The PDK used here is IHP SG13G2 with a modified .lib file: the timing, capacitance and power values were changed, while the .lef, .gds and wire RC files are unchanged. All results below are for the modified .lib, and differ from what the original PDK gives.

[src/rtl/clock_set_controller.sv]
// rtl/clock_set_controller.sv - button front-end for the clock counters: sync, debounce, set-mode FSM, inc pulses, blink
// Optional feature: define CLKSET_AUTOREPEAT_EN to auto-repeat inc pulses while the up button is held.
module clock_set_controller #(
  parameter int DEBOUNCE_CYCLES = 4,
  parameter int BLINK_HALF      = 6,
  parameter int REPEAT_DELAY    = 8,
  parameter int REPEAT_RATE     = 3
) (
  input  logic       clk,
  input  logic       reset,
  input  logic       btn_mode,
  input  logic       btn_up,
  output logic       run_en,
  output logic       hour_inc,
  output logic       minute_inc,
  output logic [1:0] mode,
  output logic       blink_hour,
  output logic       blink_minute
);

  localparam int DW = $clog2(DEBOUNCE_CYCLES + 1);
  localparam int BW = $clog2(BLINK_HALF + 1);

  typedef enum logic [1:0] {
    RUN      = 2'b00,
    SET_HOUR = 2'b01,
    SET_MIN  = 2'b10
  } state_t;

  state_t state;
  state_t state_next;

  // Index 0 carries the mode button, index 1 the up button.
  logic [1:0]    sync1;
  logic [1:0]    sync2;
  logic [1:0]    deb;
  logic [1:0]    deb_q;
  logic [DW-1:0] dcnt [2];
  logic [1:0]    press;

  logic          mode_press;
  logic          up_press;
  logic          set_state;
  logic          up_ok;
  logic          rep_fire;
  logic          inc_fire;
  logic          restart;

  logic [BW-1:0] bcnt;
  logic [BW-1:0] bcnt_next;
  logic          phase;
  logic          phase_next;

  assign mode = state;

  // Two-flop synchronizer for both raw buttons.
  always_ff @(posedge clk) begin
    if (reset) begin
      sync1 <= 2'b00;
      sync2 <= 2'b00;
    end else begin
      sync1 <= {btn_up, btn_mode};
      sync2 <= sync1;
    end
  end

  // Debouncer: level flips only after DEBOUNCE_CYCLES consecutive disagreeing samples.
  always_ff @(posedge clk) begin
    if (reset) begin
      deb   <= 2'b00;
      deb_q <= 2'b00;
      for (int i = 0; i < 2; i++) dcnt[i] <= '0;
    end else begin
      deb_q <= deb;
      for (int i = 0; i < 2; i++) begin
        if (sync2[i] == deb[i]) begin
          dcnt[i] <= '0;
        end else if (dcnt[i] == DW'(DEBOUNCE_CYCLES - 1)) begin
          deb[i]  <= ~deb[i];
          dcnt[i] <= '0;
        end else begin
          dcnt[i] <= dcnt[i] + DW'(1);
        end
      end
    end
  end

  assign press      = deb & ~deb_q;
  assign mode_press = press[0];
  assign up_press   = press[1];
  assign set_state  = (state == SET_HOUR) || (state == SET_MIN);
  // A mode press on the same cycle swallows the up press.
  assign up_ok      = up_press & ~mode_press & set_state;
  assign inc_fire   = up_ok | rep_fire;

`ifdef CLKSET_AUTOREPEAT_EN
  localparam int RMAX = (REPEAT_DELAY > REPEAT_RATE) ? REPEAT_DELAY : REPEAT_RATE;
  localparam int RW   = $clog2(RMAX + 1);

  logic          rep_armed;
  logic          rep_first;
  logic [RW-1:0] rep_cnt;
  logic [RW-1:0] rep_cnt_inc;
  logic [RW-1:0] rep_target;
  logic          rep_hold;

  assign rep_cnt_inc = rep_cnt + RW'(1);
  assign rep_target  = rep_first ? RW'(REPEAT_DELAY) : RW'(REPEAT_RATE);
  assign rep_hold    = rep_armed & deb[1] & ~mode_press & set_state;
  assign rep_fire    = rep_hold & (rep_cnt_inc == rep_target);

  // Repeat timer: armed by a real press, first gap REPEAT_DELAY, then REPEAT_RATE.
  always_ff @(posedge clk) begin
    if (reset) begin
      rep_armed <= 1'b0;
      rep_first <= 1'b0;
      rep_cnt   <= '0;
    end else if (up_ok) begin
      rep_armed <= 1'b1;
      rep_first <= 1'b1;
      rep_cnt   <= '0;
    end else if (rep_fire) begin
      rep_first <= 1'b0;
      rep_cnt   <= '0;
    end else if (rep_hold) begin
      rep_cnt   <= rep_cnt_inc;
    end else begin
      rep_armed <= 1'b0;
      rep_first <= 1'b0;
      rep_cnt   <= '0;
    end
  end
`else
  logic unused_repeat_cfg;

  assign rep_fire          = 1'b0;
  assign unused_repeat_cfg = ^{32'(REPEAT_DELAY), 32'(REPEAT_RATE)};
`endif

  // Next-state and blink-timer decode feeding the registered outputs.
  always_comb begin
    state_next = state;
    case (state)
      RUN:      if (mode_press) state_next = SET_HOUR;
      SET_HOUR: if (mode_press) state_next = SET_MIN;
      SET_MIN:  if (mode_press) state_next = RUN;
      default:  state_next = RUN;
    endcase

    restart    = (state_next != state) | up_press | rep_fire;
    bcnt_next  = bcnt + BW'(1);
    phase_next = phase;
    if (restart) begin
      bcnt_next  = '0;
      phase_next = 1'b1;
    end else if (bcnt == BW'(BLINK_HALF - 1)) begin
      bcnt_next  = '0;
      phase_next = ~phase;
    end
  end

  // Mode FSM with registered enable, increment pulses and blink flags.
  always_ff @(posedge clk) begin
    if (reset) begin
      state        <= RUN;
      run_en       <= 1'b1;
      hour_inc     <= 1'b0;
      minute_inc   <= 1'b0;
      blink_hour   <= 1'b0;
      blink_minute <= 1'b0;
      bcnt         <= '0;
      phase        <= 1'b0;
    end else begin
      state        <= state_next;
      run_en       <= (state_next == RUN);
      hour_inc     <= inc_fire & (state == SET_HOUR);
      minute_inc   <= inc_fire & (state == SET_MIN);
      blink_hour   <= (state_next == SET_HOUR) & phase_next;
      blink_minute <= (state_next == SET_MIN) & phase_next;
      bcnt         <= bcnt_next;
      phase        <= phase_next;
    end
  end

endmodule

[config.mk]
export PLATFORM = ihp-sg13g2
export DESIGN_NAME = clock_set_controller
export DESIGN_NICKNAME = d
export VERILOG_FILES = /design/src/rtl/clock_set_controller.sv
export SDC_FILE = /design/constraint.sdc
export NUM_CORES = 1
export LEC_CHECK = 0
export BUFFER_PORTS_ARGS = -buffer_cell sg13g2_buf_2
export CELL_PAD_IN_SITES_DETAIL_PLACEMENT = 0
export CELL_PAD_IN_SITES_GLOBAL_PLACEMENT = 1
export CORE_UTILIZATION = 46
export DETAILED_ROUTE_END_ITERATION = 10
export GPL_ROUTABILITY_DRIVEN = 0
export LIB_FILES = /design/modified/sg13g2_stdcell_typ_1p20V_25C.lib
export PLACE_DENSITY = 0.74
export SLEW_MARGIN = 5
export SYNTH_ARGS = -nofsm -noshare
export SYNTH_HDL_FRONTEND = slang
export SYNTH_SLANG_ARGS = --single-unit
[constraint.sdc]
create_clock -name clk -period 0.8 [get_ports clk]
set_input_delay 0.04 -clock clk [delete_from_list [all_inputs] [get_ports clk]]
set_output_delay 0.04 -clock clk [all_outputs]
set_load 0.05 [all_outputs]
[ihp-sg13g2_excerpts/config.mk]
# Some lines of ihp-sg13g2/config.mk
# The design's config.mk overrides what is set with ?=.
export DONT_USE_CELLS += \
sg13g2_lgcp_1 \
sg13g2_sighold \
sg13g2_slgcp_1 \
sg13g2_dfrbp_2
export MIN_ROUTING_LAYER    ?= Metal2
export MAX_ROUTING_LAYER    ?= Metal5
[ihp-sg13g2_excerpts/tech.lef]
# Some lines of ihp-sg13g2/lef/sg13g2_tech.lef
LAYER Metal2
  TYPE ROUTING ;
  DIRECTION VERTICAL ;
  PITCH 0.48 ;
  WIDTH 0.20 ;
END Metal2
LAYER Metal3
  TYPE ROUTING ;
  DIRECTION HORIZONTAL ;
  PITCH 0.42 ;
  WIDTH 0.20 ;
END Metal3
LAYER Metal4
  TYPE ROUTING ;
  DIRECTION VERTICAL ;
  PITCH 0.48 ;
  WIDTH 0.20 ;
END Metal4
LAYER Metal5
  TYPE ROUTING ;
  DIRECTION HORIZONTAL ;
  PITCH 0.42 ;
  WIDTH 0.20 ;
END Metal5
# Some lines of ihp-sg13g2/lef/sg13g2_stdcell.lef
SITE CoreSite
  CLASS CORE ;
  SIZE 0.48 BY 3.78 ;
END CoreSite
[ihp-sg13g2_excerpts/setRC.tcl]
# Some lines of ihp-sg13g2/setRC.tcl
# kohm/um and pF/um, for estimates until the routed wires are extracted.
set_layer_rc -layer Metal2 -resistance 2.53519E-03 -capacitance 1.69121E-04
set_layer_rc -layer Metal3 -resistance 1.54329E-03 -capacitance 1.82832E-04
set_layer_rc -layer Metal4 -resistance 6.31424E-04 -capacitance 1.66454E-04
set_layer_rc -layer Metal5 -resistance 6.84051E-04 -capacitance 8.57431E-05
set_wire_rc -signal -resistance 2.07259E-03 -capacitance 1.73072E-04
set_wire_rc -clock -resistance 2.48603E-03 -capacitance 1.44812E-04
[ihp-sg13g2_excerpts/modified/cells.lib]
/* Modified .lib (not the original IHP SG13G2 values) */
/* An excerpt, not the whole library; the values are the modified ones that the flow read. Cells:
   for some kinds of gate, the type with the most instances after synthesis. It also covers part of
   the worst setup path after layout. Some of that path's arcs have their delay table, with only the
   index points near the path's slews and loads. Further tables are examples, with their first few
   index points only. Other cells, attributes and tables are omitted. */
/* /design/modified/sg13g2_stdcell_typ_1p20V_25C.lib (modified) */
library (sg13g2_stdcell_typ_1p20V_25C) {
  delay_model : table_lookup;
  capacitive_load_unit (1,pf);
  leakage_power_unit : "1pW";
  time_unit : "1ns";
  voltage_unit : "1V";
  nom_voltage : 1.2;
  power_lut_template (POWER_7x7ds1) {
    variable_1 : input_transition_time;
    variable_2 : total_output_net_capacitance;
  }
  lu_table_template (TIMING_DELAY_7x7ds1) {
    variable_1 : input_net_transition;
    variable_2 : total_output_net_capacitance;
  }
  power_lut_template (passive_POWER_7x1ds1) {
    variable_1 : input_transition_time;
  }
  cell (sg13g2_a21oi_1) {
    area : 9.072;
    cell_leakage_power : 90.4368;
    pin (Y) {
      direction : "output";
      function : "!((A1*A2)+B1)";
      max_capacitance : 0.3;
      timing () {
        related_pin : "A1";
        timing_sense : negative_unate;
        timing_type : combinational;
        cell_rise (TIMING_DELAY_7x7ds1) {
          index_1 ("0.0186, 0.0966");
          index_2 ("0.001, 0.0234, 0.039");
          values ( \
            "0.0337753, 0.128666, 0.19349", \
            "0.0523064, 0.152037, 0.217166" \
          );
        }
      }
    }
    pin (A1) {
      direction : "input";
      capacitance : 0.00229058;
      rise_capacitance : 0.0022693;
      fall_capacitance : 0.00231186;
    }
    pin (A2) {
      direction : "input";
      capacitance : 0.00231761;
      rise_capacitance : 0.00235282;
      fall_capacitance : 0.0022824;
    }
    pin (B1) {
      direction : "input";
      capacitance : 0.0021875;
      rise_capacitance : 0.00224109;
      fall_capacitance : 0.00213392;
    }
  }
  cell (sg13g2_and2_1) {
    area : 9.072;
    cell_leakage_power : 173.389;
    pin (X) {
      direction : "output";
      function : "(A*B)";
      max_capacitance : 0.3;
      timing () {
        related_pin : "B";
        timing_sense : positive_unate;
        timing_type : combinational;
        cell_rise (TIMING_DELAY_7x7ds1) {
          index_1 ("0.0186, 0.0966, 0.174");
          index_2 ("0.001, 0.0234, 0.039");
          values ( \
            "0.0552742, 0.108971, 0.142972", \
            "0.07939, 0.133703, 0.167747", \
            "0.0958308, 0.151078, 0.185167" \
          );
        }
      }
    }
    pin (A) {
      direction : "input";
      capacitance : 0.00254256;
      rise_capacitance : 0.00254437;
      fall_capacitance : 0.00254074;
    }
    pin (B) {
      direction : "input";
      capacitance : 0.00253612;
      rise_capacitance : 0.0025895;
      fall_capacitance : 0.00248274;
    }
  }
  cell (sg13g2_buf_1) {
    area : 7.2576;
    cell_leakage_power : 153.341;
    pin (X) {
      direction : "output";
      function : "A";
      max_capacitance : 0.3;
      timing () {
        related_pin : "A";
        timing_sense : positive_unate;
        timing_type : combinational;
        cell_rise (TIMING_DELAY_7x7ds1) {
          index_1 ("0.0186, 0.0966, 0.174");
          index_2 ("0.001, 0.0234, 0.039");
          values ( \
            "0.0367787, 0.0853331, 0.117579", \
            "0.061401, 0.110429, 0.142727", \
            "0.0768031, 0.126376, 0.158614" \
          );
        }
      }
    }
    pin (A) {
      direction : "input";
      capacitance : 0.00203705;
      rise_capacitance : 0.00206346;
      fall_capacitance : 0.00201065;
    }
  }
  cell (sg13g2_dfrbpq_1) {
    area : 48.9888;
    cell_leakage_power : 428.833;
    pin (Q) {
      direction : "output";
      function : "IQ";
      max_capacitance : 0.3;
      timing () {
        related_pin : "CLK";
        timing_sense : non_unate;
        timing_type : rising_edge;
        cell_rise (TIMING_DELAY_7x7ds1) {
          index_1 ("0.0186, 0.0966");
          index_2 ("0.0234, 0.039");
          values ( \
            "0.166167, 0.198654", \
            "0.194776, 0.227351" \
          );
        }
      }
    }
    pin (CLK) {
      direction : "input";
      capacitance : 0.00290816;
      rise_capacitance : 0.00311782;
      fall_capacitance : 0.00266357;
      internal_power () {
        rise_power (passive_POWER_7x1ds1) {
          index_1 ("0.0186, 0.0966, 0.174");
          values ( \
            "0.00839557, 0.00810198, 0.00812204" \
          );
        }
      }
    }
    pin (D) {
      direction : "input";
      capacitance : 0.0014906;
      rise_capacitance : 0.00148001;
      fall_capacitance : 0.00150121;
    }
    pin (RESET_B) {
      direction : "input";
      capacitance : 0.00534099;
      rise_capacitance : 0.00535142;
      fall_capacitance : 0.0053323;
    }
    ff (IQ,IQN) {
      clear : "RESET_B'";
      clocked_on : "CLK";
      next_state : "D";
    }
  }
  cell (sg13g2_inv_1) {
    area : 5.4432;
    cell_leakage_power : 88.2045;
    pin (Y) {
      direction : "output";
      function : "!(A)";
      max_capacitance : 0.3;
      timing () {
        related_pin : "A";
        timing_sense : negative_unate;
        timing_type : combinational;
        cell_rise (TIMING_DELAY_7x7ds1) {
          index_1 ("0.0186, 0.0966");
          index_2 ("0.001, 0.0234");
          values ( \
            "0.0160405, 0.0662196", \
            "0.0310701, 0.0993556" \
          );
        }
      }
    }
    pin (A) {
      direction : "input";
      capacitance : 0.00301082;
      rise_capacitance : 0.00306516;
      fall_capacitance : 0.0029565;
    }
  }
  cell (sg13g2_mux2_1) {
    area : 18.144;
    cell_leakage_power : 320.241;
    pin (X) {
      direction : "output";
      function : "(!S*A0)+(S*A1)";
      max_capacitance : 0.3;
      timing () {
        related_pin : "A0";
        timing_sense : positive_unate;
        timing_type : combinational;
        cell_rise (TIMING_DELAY_7x7ds1) {
          index_1 ("0.0186, 0.0966, 0.174");
          index_2 ("0.001, 0.0234, 0.039");
          values ( \
            "0.0785401, 0.148746, 0.192875", \
            "0.113845, 0.184382, 0.228606", \
            "0.13787, 0.209294, 0.253661" \
          );
        }
      }
    }
    pin (A0) {
      direction : "input";
      capacitance : 0.00266933;
      rise_capacitance : 0.00271009;
      fall_capacitance : 0.00262856;
    }
    pin (A1) {
      direction : "input";
      capacitance : 0.00276923;
      rise_capacitance : 0.00280982;
      fall_capacitance : 0.00272863;
    }
    pin (S) {
      direction : "input";
      capacitance : 0.0048483;
      rise_capacitance : 0.00489273;
      fall_capacitance : 0.00480387;
    }
  }
  cell (sg13g2_nand2_1) {
    area : 7.2576;
    cell_leakage_power : 82.0581;
    pin (Y) {
      direction : "output";
      function : "!(A*B)";
      max_capacitance : 0.3;
      timing () {
        related_pin : "A";
        timing_sense : negative_unate;
        timing_type : combinational;
        cell_rise (TIMING_DELAY_7x7ds1) {
          index_1 ("0.0186, 0.0966");
          index_2 ("0.001, 0.0234");
          values ( \
            "0.0184016, 0.0703568", \
            "0.0354015, 0.104906" \
          );
        }
      }
    }
    pin (A) {
      direction : "input";
      capacitance : 0.00253962;
      rise_capacitance : 0.00257632;
      fall_capacitance : 0.00250291;
    }
    pin (B) {
      direction : "input";
      capacitance : 0.00262075;
      rise_capacitance : 0.00272451;
      fall_capacitance : 0.00251698;
    }
  }
  cell (sg13g2_nor2b_1) {
    area : 9.072;
    cell_leakage_power : 132.863;
    pin (Y) {
      direction : "output";
      function : "!(A+!B_N)";
      max_capacitance : 0.3;
      timing () {
        related_pin : "B_N";
        timing_sense : positive_unate;
        timing_type : combinational;
        cell_rise (TIMING_DELAY_7x7ds1) {
          index_1 ("0.0186, 0.0966");
          index_2 ("0.001, 0.0234");
          values ( \
            "0.0524801, 0.148335", \
            "0.0769632, 0.172999" \
          );
        }
      }
      internal_power () {
        related_pin : "B_N";
        rise_power (POWER_7x7ds1) {
          index_1 ("0.0186, 0.0966, 0.174");
          index_2 ("0.001, 0.0234");
          values ( \
            "0.00296877, 0.00308258", \
            "0.00290098, 0.00304665", \
            "0.00287829, 0.00301209" \
          );
        }
      }
    }
    pin (A) {
      direction : "input";
      capacitance : 0.00213414;
      rise_capacitance : 0.00218809;
      fall_capacitance : 0.00208019;
    }
    pin (B_N) {
      direction : "input";
      capacitance : 0.00165413;
      rise_capacitance : 0.00167617;
      fall_capacitance : 0.00163209;
    }
  }
  cell (sg13g2_o21ai_1) {
    area : 9.072;
    cell_leakage_power : 177.296;
    pin (Y) {
      direction : "output";
      function : "!((A1+A2)*B1)";
      max_capacitance : 0.3;
      timing () {
        related_pin : "A1";
        timing_sense : negative_unate;
        timing_type : combinational;
        cell_rise (TIMING_DELAY_7x7ds1) {
          index_1 ("0.0186, 0.0966, 0.174");
          index_2 ("0.001, 0.0234, 0.039");
          values ( \
            "0.0521364, 0.174429, 0.258168", \
            "0.0743717, 0.199705, 0.283664", \
            "0.0888295, 0.221337, 0.305603" \
          );
        }
      }
    }
    pin (A1) {
      direction : "input";
      capacitance : 0.00333783;
      rise_capacitance : 0.00342954;
      fall_capacitance : 0.00324613;
    }
    pin (A2) {
      direction : "input";
      capacitance : 0.00330719;
      rise_capacitance : 0.00349226;
      fall_capacitance : 0.00312212;
    }
    pin (B1) {
      direction : "input";
      capacitance : 0.00317753;
      rise_capacitance : 0.00326662;
      fall_capacitance : 0.00308844;
    }
  }
  cell (sg13g2_or2_1) {
    area : 9.072;
    cell_leakage_power : 110.299;
    pin (X) {
      direction : "output";
      function : "(A+B)";
      max_capacitance : 0.3;
      timing () {
        related_pin : "A";
        timing_sense : positive_unate;
        timing_type : combinational;
        cell_rise (TIMING_DELAY_7x7ds1) {
          index_1 ("0.0186, 0.0966");
          index_2 ("0.001, 0.0234, 0.039");
          values ( \
            "0.038893, 0.0844153, 0.114384", \
            "0.064536, 0.110419, 0.140425" \
          );
        }
      }
    }
    pin (A) {
      direction : "input";
      capacitance : 0.00224656;
      rise_capacitance : 0.00223796;
      fall_capacitance : 0.00225515;
    }
    pin (B) {
      direction : "input";
      capacitance : 0.00209038;
      rise_capacitance : 0.00213755;
      fall_capacitance : 0.0020432;
    }
  }
  cell (sg13g2_tiehi) {
    area : 7.2576;
    cell_leakage_power : 46.4529;
    pin (L_HI) {
      direction : "output";
      function : "1";
    }
  }
  cell (sg13g2_xnor2_1) {
    area : 14.5152;
    cell_leakage_power : 179.186;
    pin (Y) {
      direction : "output";
      function : "!(A^B)";
      max_capacitance : 0.3;
      timing () {
        related_pin : "A";
        timing_sense : non_unate;
        timing_type : combinational;
        cell_rise (TIMING_DELAY_7x7ds1) {
          index_1 ("0.0186, 0.0966");
          index_2 ("0.001, 0.0234, 0.039");
          values ( \
            "0.0342695, 0.117441, 0.174099", \
            "0.0516208, 0.137707, 0.194594" \
          );
        }
      }
      internal_power () {
        related_pin : "B";
        rise_power (POWER_7x7ds1) {
          index_1 ("0.0186, 0.0966");
          index_2 ("0.001, 0.0234, 0.039");
          values ( \
            "0.00811375, 0.00808003, 0.00789595", \
            "0.00776982, 0.00793062, 0.00789155" \
          );
        }
      }
    }
    pin (A) {
      direction : "input";
      capacitance : 0.004385;
      rise_capacitance : 0.00441088;
      fall_capacitance : 0.00435911;
    }
    pin (B) {
      direction : "input";
      capacitance : 0.00396888;
      rise_capacitance : 0.0039855;
      fall_capacitance : 0.00395227;
    }
  }
}
Results with the modified .lib:
* The excerpt's cells in the synthesized netlist
** Cells by type
- dfrbpq_1 :: number 25, total area 1224.7 µm²
- nor2b_1 :: number 9, total area 81.6 µm²
- nand2_1 :: number 8, total area 58.1 µm²
- xnor2_1 :: number 5, total area 72.6 µm²
- a21oi_1 :: number 4, total area 36.3 µm²
- and2_1 :: number 4, total area 36.3 µm²
- inv_1 :: number 3, total area 16.3 µm²
- mux2_1 :: number 2, total area 36.3 µm²
- o21ai_1 :: number 2, total area 18.1 µm²
- buf_1 :: number 2, total area 14.5 µm²
- or2_1 :: number 1, total area 9.1 µm²
- tiehi :: number 1, total area 7.3 µm²
- types not in the excerpt (10) :: number 25, total area 261.2 µm²
- all cells :: number 91, total area 1872.4 µm²

* Cell delays on the worst setup path of the routed design
Extracted parasitics: loads include the wires, and delays are computed at the effective capacitance, not at the whole load.
** Launch
- Kind :: register to register
- Clock arrival at the launching flip-flop :: 0.1452 ns
** Arcs
- dfrbpq_1 :: arc CLK to Q, edges rise to rise, input wire delay 0.0000 ns, input slew 0.0578 ns, load 0.0277 pF, cell delay 0.1894 ns
- nor2b_1 :: arc B_N to Y, edges rise to rise, input wire delay 0.0001 ns, input slew 0.0886 ns, load 0.0114 pF, cell delay 0.1189 ns
- mux2_1 :: arc A0 to X, edges rise to rise, input wire delay 0.0001 ns, input slew 0.0824 ns, load 0.0063 pF, cell delay 0.1240 ns
- and2_1 :: arc B to X, edges rise to rise, input wire delay 0.0000 ns, input slew 0.0454 ns, load 0.0022 pF, cell delay 0.0665 ns
** End of the path
- Arrival time :: 0.6442 ns
- Data required time :: 0.8572 ns
- Path slack :: 0.2130 ns

Results with the modified .lib:
==> flow_summary.html <==
<table>
<tr><th>Metric</th><th>Value</th></tr>
<tr><th colspan="2">Run status</th></tr>
<tr><td>Result of the run</td><td>finished clean</td></tr>
<tr><th colspan="2">Synthesis</th></tr>
<tr><td>Area fraction of the dominant cell type after synthesis</td><td>65.4%</td></tr>
<tr><td>Most common cell in the synthesized netlist</td><td>sg13g2_dfrbpq_1</td></tr>
<tr><td>Count of state elements after synthesis</td><td>25</td></tr>
<tr><td>Cell type with the highest aggregate area in the netlist</td><td>sg13g2_dfrbpq_1</td></tr>
<tr><td>Netlist area before placement</td><td>0.00187 mm²</td></tr>
<tr><td>Fraction of the yosys area taken by sequential cells</td><td>65.4%</td></tr>
<tr><td>Total of warnings raised by yosys</td><td>1</td></tr>
<tr><td>Count of mapped cells out of synthesis</td><td>91</td></tr>
<tr><td>Count of unique library cells instantiated by Yosys</td><td>22</td></tr>
<tr><td>Synth cell count leaders</td><td>sg13g2_dfrbpq_1 (25), sg13g2_nor2b_1 (9), sg13g2_nand2_1 (8)</td></tr>
<tr><td>Top_reg_cell synth</td><td>sg13g2_dfrbpq_1</td></tr>
<tr><td>Top area cells in the synthesized netlist</td><td>sg13g2_dfrbpq_1 (65%), sg13g2_nor2b_1 (4.4%), sg13g2_xnor2_1 (3.9%), sg13g2_nor3_1 (3.4%), sg13g2_nand2_1 (3.1%)</td></tr>
<tr><td>Post-synthesis average cell area</td><td>20.6 µm²</td></tr>
<tr><th colspan="2">Floorplanning</th></tr>
<tr><td>Placeable Area</td><td>0.00383 mm²</td></tr>
<tr><td>Number of top-level pins</td><td>11</td></tr>
<tr><td>Die width</td><td>98.8 µm</td></tr>
<tr><td>Height of the chip</td><td>98.8 µm</td></tr>
<tr><td>FP Rows</td><td>16</td></tr>
<tr><td>TAP cells</td><td>0</td></tr>
<tr><td>DIE AREA</td><td>0.00976 mm²</td></tr>
<tr><td>Starting Density</td><td>48.9%</td></tr>
<tr><th colspan="2">Setup path</th></tr>
<tr><td>Kind of critical path</td><td>reg -&gt; reg</td></tr>
<tr><td>Peak per-stage delay on the critical path</td><td>190 ps</td></tr>
<tr><td>Critical-path maximum fanout</td><td>7</td></tr>
<tr><td>CP Data Arrival Time</td><td>640 ps</td></tr>
<tr><td>Critical path required time</td><td>860 ps</td></tr>
<tr><td>Critical Path Slowest Stage Cell</td><td>sg13g2_dfrbpq_1</td></tr>
<tr><td>Kind of cell with the highest combined delay on the critical path</td><td>flip-flops</td></tr>
<tr><td>Register-to-register setup slack</td><td>210 ps</td></tr>
<tr><td>Number of buffers and inverters on the critical path</td><td>0</td></tr>
<tr><td>Critical path endpoint category</td><td>flop</td></tr>
<tr><td>CP Launch Type</td><td>flop</td></tr>
<tr><td>Crit-path cells</td><td>nor2b_1 &gt; mux2_1 &gt; and2_1</td></tr>
<tr><th colspan="2">Clock tree</th></tr>
<tr><td># H-tree levels</td><td>2</td></tr>
<tr><td>Gates resized, CTS repair</td><td>0</td></tr>
<tr><td>Reg clk slew, reported paths</td><td>60 ps</td></tr>
<tr><td>Clock latency at the later pin of the worst-skew pair</td><td>150 ps</td></tr>
<tr><td>CTS Root Buffer Type</td><td>sg13g2_buf_2</td></tr>
<tr><td>Worst-case clock buffer depth</td><td>2</td></tr>
<tr><td>Number of sinks on the clock net</td><td>25</td></tr>
<tr><td>CTS tree</td><td>built</td></tr>
<tr><td>Number of buffers inserted during clock tree synthesis</td><td>5</td></tr>
<tr><th colspan="2">Layout</th></tr>
<tr><td>Growth of design area from synthesis to finish</td><td>20.1%</td></tr>
<tr><td>Number of cells in the finished layout apart from fillers</td><td>136</td></tr>
<tr><td>Antenna Diode Count</td><td>0</td></tr>
<tr><td>Fraction of final layout cells sized beyond drive strength 1</td><td>11.8%</td></tr>
<tr><td>Final nets</td><td>139</td></tr>
<tr><th colspan="2">Flow run</th></tr>
<tr><td>Number of maximum-capacitance violations</td><td>0</td></tr>
<tr><th colspan="2">STA</th></tr>
<tr><td>Max-Slew Margin vs Limit</td><td>94.9%</td></tr>
<tr><td>Final number of hold-violating endpoints</td><td>0</td></tr>
<tr><td>Sum of negative setup slack</td><td>0 ps</td></tr>
<tr><td>Setup-violating endpoint count in the final report</td><td>0</td></tr>
<tr><td>Final Slew Violations</td><td>0</td></tr>
<tr><td>Final critical-path setup slack</td><td>213 ps</td></tr>
<tr><td>Tcrit/Tclk final</td><td>73.4%</td></tr>
<tr><td>Worst clock skew on the final layout</td><td>6.95 ps</td></tr>
<tr><td>Pins over their fanout limit</td><td>0</td></tr>
<tr><td>Worst Max-Slew Pin Slew</td><td>129 ps</td></tr>
<tr><td>Post-layout minimum cycle time</td><td>587 ps</td></tr>
<tr><td>Achievable Freq</td><td>1.70 GHz</td></tr>
<tr><td>Setup repair after global routing missed its margin</td><td>false</td></tr>
<tr><th colspan="2">Placement</th></tr>
<tr><td>Cell count after placement</td><td>125</td></tr>
<tr><td>Count of port buffers added during placement</td><td>10</td></tr>
<tr><td>Worst Setup Slack post-DPL</td><td>234 ps</td></tr>
<tr><td>Total half-perimeter wirelength after legalization and detailed placement</td><td>1.68 mm</td></tr>
<tr><th colspan="2">Drt</th></tr>
<tr><td>First DRT Iteration DRCs</td><td>43</td></tr>
<tr><td>Final antenna-violating net count</td><td>0</td></tr>
<tr><td>DR DRC count</td><td>0</td></tr>
<tr><td>Vias after detailed routing</td><td>682</td></tr>
<tr><td>Detail-routed net length per standard cell</td><td>16.6 µm</td></tr>
<tr><td>WL final</td><td>2.26 mm</td></tr>
<tr><td>Pre-Repair DR Iteration Count</td><td>4</td></tr>
<tr><td>Vias per cell</td><td>5.01</td></tr>
<tr><th colspan="2">Global routing</th></tr>
<tr><td>Wire length of the first global-routing pass</td><td>3.95 mm</td></tr>
<tr><td>Via count of the first global-routing pass</td><td>746</td></tr>
<tr><td>Overflow left after global routing</td><td>0</td></tr>
<tr><td>Global-route Metal4 utilization</td><td>0%</td></tr>
<tr><td>Most used routing layer</td><td>Metal2</td></tr>
<tr><td>Routing usage on Metal2</td><td>9.70%</td></tr>
<tr><td>All-Layer GR Usage</td><td>3.93%</td></tr>
<tr><td>Initial antenna violation count</td><td>0</td></tr>
<tr><td>Metal3 capacity usage during global routing</td><td>6.40%</td></tr>
<tr><td>Largest net degree at the start of global routing</td><td>9</td></tr>
<tr><th colspan="2">Power and ir drop</th></tr>
<tr><td>Peak supply drop</td><td>4380 µV</td></tr>
<tr><td>Areal power density over the cells</td><td>785 mW/mm²</td></tr>
<tr><td>Leakage power</td><td>88.3 nW</td></tr>
<tr><th colspan="2">Min path</th></tr>
<tr><td>Worst hold path type</td><td>reg -&gt; reg</td></tr>
</table>
stage by stage:
step	utilization, %	cell area (µm²)	power [W]	hold slack (ps)
floorplan	-	2050	0.00135	106
global placement	55.8	2140	0.00137	149
detailed placement	55.8	2140	0.00137	146
CTS	58.7	2250	0.00178	196
global route	58.7	2250	0.00185	209
finish	58.7	2250	0.00177	195
cell type report:
class | count | area [µm²]
Clock buffer | 5 | 45.4
Clock inverter | 3 | 16.3
Fill cell | 218 | 1580
Inverter | 3 | 16.3
Multi-Input combinational cell | 60 | 610
Sequential cell | 25 | 1220
Tie cell | 25 | 181
Timing Repair Buffer | 15 | 154
worst paths after layout:
check	from	end	cells past startpoint
hold reg to reg	sync1[0]	sync2[0]	1
setup / recovery	mode[0]	mode[1]	3
setup reg to reg	mode[0]	mode[1]	3
hold / removal	sync1[0]	sync2[0]	1
flip-flops by register name, indices dropped and copies added (netlist names):
name / flops
dcnt: 6
bcnt: 3
deb: 2
deb_q: 2
mode: 2
sync1: 2
sync2: 2
blink_hour: 1
blink_minute: 1
hour_inc: 1
minute_inc: 1
phase: 1
run_en: 1
timing repair:
action | CTS | global route
setup buffers | 0 | 0
hold buffers | 3 | 0
endpoints found under the hold margin | 3 | 0
power by group:
part	switching [W]	internal, W
Sequential	0.00000869	0.00129
Clock	0.000267	0.000140
Combinational	0.0000316	0.0000274
Total	0.000307	0.00146
per-layer routing:
metal / routed length [µm] / vias up
Metal4: 56 / 0
Metal5: 0 / -
Metal2: 1240 / 283
Metal3: 961 / 12
Metal1: - / 387
cell families after synthesis:
logic type,share of synthesized area [%]
mux,1.94
buf+inv,1.65
other cells,0.388
simple gates,20.9
compound gates,5.04
xor+xnor,4.65
flops,65.4
layout by cell type, fill, tap and decap left out, types with 2 or more instances in the layout:
cell type and count:
sg13g2_dfrbpq_1 25, sg13g2_nor2b_1 9, sg13g2_nor3_1 7, sg13g2_buf_1 2
sg13g2_buf_2 15, sg13g2_nand4_1 3, sg13g2_xnor2_1 5, sg13g2_dlygate4sd3_1 3
sg13g2_tiehi 25, sg13g2_o21ai_1 2, sg13g2_a21oi_1 4, sg13g2_nor2_1 3
sg13g2_a221oi_1 2, sg13g2_inv_1 6, sg13g2_nand2_1 8, sg13g2_mux2_1 2
sg13g2_nand3b_1 2, sg13g2_and2_1 4, sg13g2_nand2b_1 4
No activity file was read; power rests on OpenSTA's default activity.
